[config.mk]
export PLATFORM = ihp-sg13g2
export DESIGN_NAME = rvfi_reg_driver
export DESIGN_NICKNAME = d
export VERILOG_FILES = /design/src/rtl/rvfi_reg_driver_pkg.sv /design/src/rtl/rvfi_reg_driver_fifo.sv /design/src/rtl/rvfi_reg_driver.sv
export SDC_FILE = /design/constraint.sdc
export NUM_CORES = 2
export LEC_CHECK = 0
export BUFFER_PORTS_ARGS = -buffer_cell sg13g2_buf_1
export CELL_PAD_IN_SITES_DETAIL_PLACEMENT = 1
export CELL_PAD_IN_SITES_GLOBAL_PLACEMENT = 1
export CORE_MARGIN = 20
export CORE_UTILIZATION = 35
export CTS_BUF_LIST = sg13g2_buf_8
export CTS_CLUSTER_SIZE = 5
export DETAILED_ROUTE_END_ITERATION = 8
export MAX_ROUTING_LAYER = Metal4
export PLACE_DENSITY = 0.64
export SETUP_SLACK_MARGIN = 0.05
export SLEW_MARGIN = 25
export SYNTH_ARGS = -nofsm -noshare
export SYNTH_HDL_FRONTEND = slang
export SYNTH_SLANG_ARGS = --single-unit
[constraint.sdc]
create_clock -name clk -period 2.05 [get_ports clk]
set_input_delay 0.41 -clock clk [delete_from_list [all_inputs] [get_ports clk]]
set_output_delay 0.41 -clock clk [all_outputs]
set_load 0.005 [all_outputs]
[src/rtl/rvfi_reg_driver_pkg.sv]
// rtl/rvfi_reg_driver_pkg.sv - shared widths and command record for the RVFI register driver
package rvfi_reg_driver_pkg;

  localparam int XLEN_DEFAULT = 32;
  localparam int MAX_XLEN     = 64;
  localparam int ORDER_W      = 8;
  localparam int REG_ADDR_W   = 5;
  localparam int INSN_W       = 32;
  localparam int NUM_REGS     = 32;

  // wdata is sized for the widest supported XLEN; narrower builds zero-extend
  typedef struct packed {
    logic [INSN_W-1:0]     insn;
    logic [REG_ADDR_W-1:0] rs1;
    logic [REG_ADDR_W-1:0] rs2;
    logic [REG_ADDR_W-1:0] rd;
    logic [MAX_XLEN-1:0]   wdata;
    logic                  fault;
  } cmd_t;

  function automatic logic is_x0(input logic [REG_ADDR_W-1:0] addr);
    return addr == '0;
  endfunction

endpackage

[src/rtl/rvfi_reg_driver_fifo.sv]
// rtl/rvfi_reg_driver_fifo.sv - synchronous power-of-two command FIFO
module rvfi_reg_driver_fifo #(
  parameter int WIDTH = 8,
  parameter int DEPTH = 4
) (
  input  logic             clk,
  input  logic             resetn,
  input  logic             push,
  input  logic [WIDTH-1:0] wdata,
  input  logic             pop,
  output logic [WIDTH-1:0] rdata,
  output logic             full,
  output logic             empty
);

  localparam int AW = $clog2(DEPTH);

  logic [WIDTH-1:0] mem [DEPTH];
  logic [AW-1:0]    wr_ptr;
  logic [AW-1:0]    rd_ptr;
  logic [AW:0]      count;
  logic             push_ok;
  logic             pop_ok;

  // a full FIFO refuses pushes even when a pop happens in the same cycle
  assign push_ok = push && !full;
  assign pop_ok  = pop && !empty;
  assign full    = count == (AW+1)'(DEPTH);
  assign empty   = count == '0;
  assign rdata   = mem[rd_ptr];

  // storage array, no reset needed since contents are qualified by count
  always_ff @(posedge clk) begin
    if (push_ok) begin
      mem[wr_ptr] <= wdata;
    end
  end

  // pointers wrap naturally because DEPTH is a power of two
  always_ff @(posedge clk) begin
    if (!resetn) begin
      wr_ptr <= '0;
      rd_ptr <= '0;
      count  <= '0;
    end else begin
      if (push_ok) begin
        wr_ptr <= wr_ptr + AW'(1);
      end
      if (pop_ok) begin
        rd_ptr <= rd_ptr + AW'(1);
      end
      case ({push_ok, pop_ok})
        2'b10:   count <= count + (AW+1)'(1);
        2'b01:   count <= count - (AW+1)'(1);
        default: count <= count;
      endcase
    end
  end

endmodule

[src/rtl/rvfi_reg_driver.sv]
// rtl/rvfi_reg_driver.sv - in-order RVFI retirement producer backed by an architectural register file
module rvfi_reg_driver
  import rvfi_reg_driver_pkg::*;
#(
  parameter int                  XLEN      = XLEN_DEFAULT,
  parameter int                  DEPTH     = 4,
  parameter bit                  ZERO_INIT = 1'b1,
  parameter logic [MAX_XLEN-1:0] RESET_PC  = '0
) (
  input  logic                  clk,
  input  logic                  resetn,
  input  logic                  cmd_valid,
  output logic                  cmd_ready,
  input  logic [INSN_W-1:0]     cmd_insn,
  input  logic [REG_ADDR_W-1:0] cmd_rs1_addr,
  input  logic [REG_ADDR_W-1:0] cmd_rs2_addr,
  input  logic [REG_ADDR_W-1:0] cmd_rd_addr,
  input  logic [XLEN-1:0]       cmd_rd_wdata,
  input  logic                  cmd_inject_fault,
  input  logic                  out_stall,
  output logic                  rvfi_valid,
  output logic [ORDER_W-1:0]    rvfi_order,
  output logic [INSN_W-1:0]     rvfi_insn,
  output logic [REG_ADDR_W-1:0] rvfi_rs1_addr,
  output logic [REG_ADDR_W-1:0] rvfi_rs2_addr,
  output logic [REG_ADDR_W-1:0] rvfi_rd_addr,
  output logic [XLEN-1:0]       rvfi_rs1_rdata,
  output logic [XLEN-1:0]       rvfi_rs2_rdata,
  output logic [XLEN-1:0]       rvfi_rd_wdata,
  output logic [XLEN-1:0]       rvfi_pc_rdata,
  output logic [XLEN-1:0]       rvfi_pc_wdata,
  output logic                  rvfi_trap
);

  cmd_t               in_cmd;
  cmd_t               head;
  logic               full;
  logic               empty;
  logic               push;
  logic               pop;
  logic [XLEN-1:0]    regs [NUM_REGS];
  logic [XLEN-1:0]    rs1_val;
  logic [XLEN-1:0]    rs2_val;
  logic [XLEN-1:0]    rd_val;
  logic [XLEN-1:0]    pc;
  logic [ORDER_W-1:0] retire_cnt;

  // pack the incoming command fields into the queue record
  always_comb begin
    in_cmd       = '0;
    in_cmd.insn  = cmd_insn;
    in_cmd.rs1   = cmd_rs1_addr;
    in_cmd.rs2   = cmd_rs2_addr;
    in_cmd.rd    = cmd_rd_addr;
    in_cmd.wdata = MAX_XLEN'(cmd_rd_wdata);
    in_cmd.fault = cmd_inject_fault;
  end

  assign cmd_ready = !full;
  assign push      = cmd_valid && !full;
  assign pop       = !empty && !out_stall;
  assign rvfi_trap = 1'b0;

  rvfi_reg_driver_fifo #(
    .WIDTH ($bits(cmd_t)),
    .DEPTH (DEPTH)
  ) u_fifo (
    .clk    (clk),
    .resetn (resetn),
    .push   (push),
    .wdata  (in_cmd),
    .pop    (pop),
    .rdata  (head),
    .full   (full),
    .empty  (empty)
  );

  // operand reads see the register file before this command's own write
  assign rs1_val = is_x0(head.rs1) ? '0 : regs[head.rs1];
  assign rs2_val = is_x0(head.rs2) ? '0 : regs[head.rs2];
  assign rd_val  = is_x0(head.rd)  ? '0 : XLEN'(head.wdata);

  // architectural register file; contents survive reset unless ZERO_INIT
  always_ff @(posedge clk) begin
    if (!resetn) begin
      if (ZERO_INIT) begin
        for (int i = 0; i < NUM_REGS; i++) begin
          regs[i] <= '0;
        end
      end
    end else if (pop && !is_x0(head.rd)) begin
      regs[head.rd] <= rd_val;
    end
  end

  // retirement packet registers; data fields hold between retirements
  always_ff @(posedge clk) begin
    if (!resetn) begin
      rvfi_valid     <= 1'b0;
      rvfi_order     <= '0;
      rvfi_insn      <= '0;
      rvfi_rs1_addr  <= '0;
      rvfi_rs2_addr  <= '0;
      rvfi_rd_addr   <= '0;
      rvfi_rs1_rdata <= '0;
      rvfi_rs2_rdata <= '0;
      rvfi_rd_wdata  <= '0;
      rvfi_pc_rdata  <= '0;
      rvfi_pc_wdata  <= '0;
      pc             <= XLEN'(RESET_PC);
      retire_cnt     <= '0;
    end else begin
      rvfi_valid <= pop;
      if (pop) begin
        rvfi_order     <= retire_cnt;
        rvfi_insn      <= head.insn;
        rvfi_rs1_addr  <= head.rs1;
        rvfi_rs2_addr  <= head.rs2;
        rvfi_rd_addr   <= head.rd;
        rvfi_rs1_rdata <= rs1_val ^ {{(XLEN-1){1'b0}}, head.fault};
        rvfi_rs2_rdata <= rs2_val;
        rvfi_rd_wdata  <= rd_val;
        rvfi_pc_rdata  <= pc;
        rvfi_pc_wdata  <= pc + XLEN'(4);
        pc             <= pc + XLEN'(4);
        retire_cnt     <= retire_cnt + ORDER_W'(1);
      end
    end
  end

endmodule

==> flow_results.org <==
** Synth
- The biggest area contributor in the post-synthesis netlist is sg13g2_dfrbpq_1.
- Summing every instance area after synthesis gives 147000 µm².
- Prevailing post-synth register cell :: sg13g2_dfrbpq_1
- Yosys reg bits :: 1541
- Among all cell types in the netlist, the one instantiated most often is sg13g2_dfrbpq_1.
- Each instance of the synthesized netlist takes up on average 20.4 µm².
- The top cell type by area accounts for 51.4% of the synthesized area.
- Cells taking the most area after synthesis :: sg13g2_dfrbpq_1, sg13g2_mux4_1, sg13g2_mux2_1
- Synthesis produced a netlist whose cell count is 7207.
- Yosys cell types :: 35
- Most common library cells after synthesis :: sg13g2_dfrbpq_1, sg13g2_o21ai_1, sg13g2_nand3_1
- For this run, the number of Yosys warnings is 1.
- Of the synthesized area, sequential elements account for 51.4%.

** Final layout
- Count of antenna diodes in the layout :: 0
- The area growth from synthesis to layout is 24.7%.
- For this run, the share of the core covered by cells in the final layout is 44.0%.
- The post-route netlist has 14.2% of its cells at a drive strength greater than 1.
- At the end of the flow, the number of nets in the layout was 10408.

** Critical path
- Top fanout value on the critical path :: 7
- STA classifies the critical path startpoint as a flop.
- By instance count, the cell type seen most on the critical path is sg13g2_buf_16.
- The cell family contributing the most delay on the critical path is buffers and inverters.
- WP buf/inv :: 6
- Worst path slowest cell :: sg13g2_a221oi_1
- Slowest stage delay, CP :: 0.40 ns
- Required time of the worst setup path :: 2.46 ns
- The worst setup path is of the flop to flop kind.
- STA classifies the critical path endpoint as a flop.
- Crit path cell chain :: buf_8 -> mux4_1 -> buf_8 -> buf_16 -> buf_16 -> buf_16 -> mux4_1 -> mux2_1 -> a221oi_1 -> buf_4 -> o21ai_1
- Data on the critical path arrives at its endpoint at 2.46 ns.

** Clock tree
- Number of buffers created by CTS :: 390
- The H-tree generated during clock tree synthesis spans 6 levels.
- CTS Buffer Depth :: 4
- TritonCTS clock tree :: built
- At the later pin of the worst-skew pair, clock insertion delay measures 0.53 ns.
- Counting every sink on the clock net gives 1541.
- After clock tree synthesis, the clock-pin slew on the worst setup and hold paths is 0.03 ns.
- The root buffer cell chosen for the clock tree is sg13g2_buf_8.

** GRT
- Vias in the first global route :: 69172
- The number of antenna violations at the first check in global routing was 1.
- Across every metal layer, demand over resource in global routing totals 15.5%.
- Overflow left after global routing :: 0
- First-pass GRT wire length :: 606 mm
- Entering global routing, the biggest net connects 17 pins.

** Floorplanning
- The total area inside the core boundary comes to 416000 µm².
- Height of the chip :: 688 µm
- Die area :: 473000 µm²
- Across the placement rows, the number of tap cells is 0.
- Floorplan die width :: 688 µm
- Row generation in the floorplan step produced 170 rows.
- For this design the top-level I/O count stands at 302.
- Starting density of the core :: 35.3%

** Timing
- Final setup margin :: -0.00582 ns
- In the finished design, the share of the clock period the worst path needs comes to 100%.
- The final-report hold violation count is 0.
- Relative slew margins :: 81.2%
- Setup violation total in the final timing report :: 1
- Pins over their fanout limit :: 1
- Setup repair after global routing could not meet its margin everywhere.
- The routed design could run at a clock period as short as 2.06 ns.
- For this run, the top clock speed supported by timing is 0.486 GHz.
- Worst Clk Skew :: 0.0209 ns
- Fin Setup TNS :: -0.00582 ns
- The number of slew-limit violations in the final report is 0.
- Worst Max-Slew Pin Slew :: 0.471 ns

** Power
- Worst VDD drop :: 0.0144 V
- In this run the power density over the cells is 546 nW/µm².
- For this design the static power due to leakage is 14900 nW.

** Detailed routing
- Antenna viol nets, final :: 0
- Dividing the detail-routed via count by the number of cells gives 6.34.
- Via count :: 65522
- Before antenna repair, the detailed router went through 5 iterations.
- Summed over all layers, the routed wires come to 428 mm.
- Average wire length per cell after detail routing :: 41.4 µm
- After the first detailed-routing iteration, the DRC count stood at 3357.
- DRC violation count after routing :: 0

** Hold path
- Hold WC Path Type :: input pin to flop

** Place
- The wire-length estimate of the detail-placed layout is 337 mm.
- Port buffering added 296 buffers.
- Prior to clock tree synthesis, the placed netlist has a worst setup slack of -0.413 ns.
- The congestion estimate from routability-driven global placement came to 0.671.

** Status
- Violations in the final reports :: fanout limit, setup timing
- Status :: complete, but fails checks

** Run
- The tool flagged a number of max-cap violations equal to 0.
-- flip-flops by register name (all words and copies together) (netlist names), 30 cells and up, named ones only --
signal and cells:
pc 30, regs 992, rvfi_insn 32, rvfi_pc_rdata 30, rvfi_rd_wdata 32, rvfi_rs1_rdata 32, rvfi_rs2_rdata 32, u_fifo.mem 320
-- per-stage QoR --
stage / cell area (µm²) / total power [mW] / hold slack [ns] / instances
3_3_place_gp: 169000 / 73.8 / 0.275 / 9734
5_1_grt: 183000 / 103 / 0.00916 / 10336
3_5_place_dp: 169000 / 74.1 / 0.275 / 9737
4_1_cts: 180000 / 98.1 / 0.00189 / 10226
6_report: 183000 / 99.9 / 0.162 / 10336
2_1_floorplan: 158000 / 62.1 / 0.266 / 8751
-- final timing paths --
path	end	slack [ns]	cells past startpoint	start
setup reg to reg	rvfi_rs1_rdata[11]	-0.006	11	flop
hold reg to reg	rvfi_rs1_rdata[9]	0.28	2	rvfi_rs1_rdata[9]
setup / recovery	rvfi_rs1_rdata[11]	-0.006	11	flop
hold / removal	u_fifo.count[2]	0.16	3	cmd_valid
-- where the power goes --
| group | switching (mW) | total, mW | internal [mW] |
|---|---|---|---|
| Clock | 9.55 | 23.9 | 14.4 |
| Combinational | 14.8 | 30.9 | 16.1 |
| Sequential | 1.06 | 45.1 | 44.0 |
| Total | 25.4 | 99.9 | 74.4 |
-- metal layers --
layer / track usage, % / share of wire (%) / routed length (µm)
Metal4: 0.214 / 2.4 / 10400
Metal2: 26.2 / 51 / 217000
Metal3: 19.3 / 47 / 200000
Metal5: - / 0 / 0
-- logic make-up after synthesis --
kind of cell	count (synthesis)	synth area share, %
compound gates	1488	9.70
xor+xnor	40	0.395
buf+inv	1024	7.64
flops	1541	51.4
mux	1078	18.8
other cells	2	0.00989
simple gates	2034	12.0
-- what timing repair did --
item,in CTS,in global routing
hold endpoints to repair,219,59
hold buffers,63,16
pin swaps,21,102
gates resized for setup,62,255
setup buffers,22,99
setup endpoints to repair,461,553
-- layout by cell type, fill, tap and decap left out, drive strengths merged, types with 29 or more instances in the layout --
cell            n
a21oi         134
a221oi        120
a22oi          29
and2           69
buf          2391
dfrbpq       1541
dlygate4sd3    79
inv           139
mux2          673
mux4          405
nand2         411
nand3        1112
nand4          45
nor2          206
nor3           75
o21ai        1195
or2            33
tiehi        1541
-- cell type report --
class,instances,area [µm²]
sequential,1541,75500
fill,27171,233000
tie,1546,11200
timing repair buffer,2069,25500
inverter,136,740
clock inverter,3,18.1
multi-input combinational,4640,60700
clock buffer,401,9460
-- tightest hold or removal path, stage by stage --
cell and delay, ns:
sg13g2_buf_1 0.08, sg13g2_nand3_1 0.07, sg13g2_a221oi_1 0.08
Note: power is estimated with default switching activity, not from simulation.
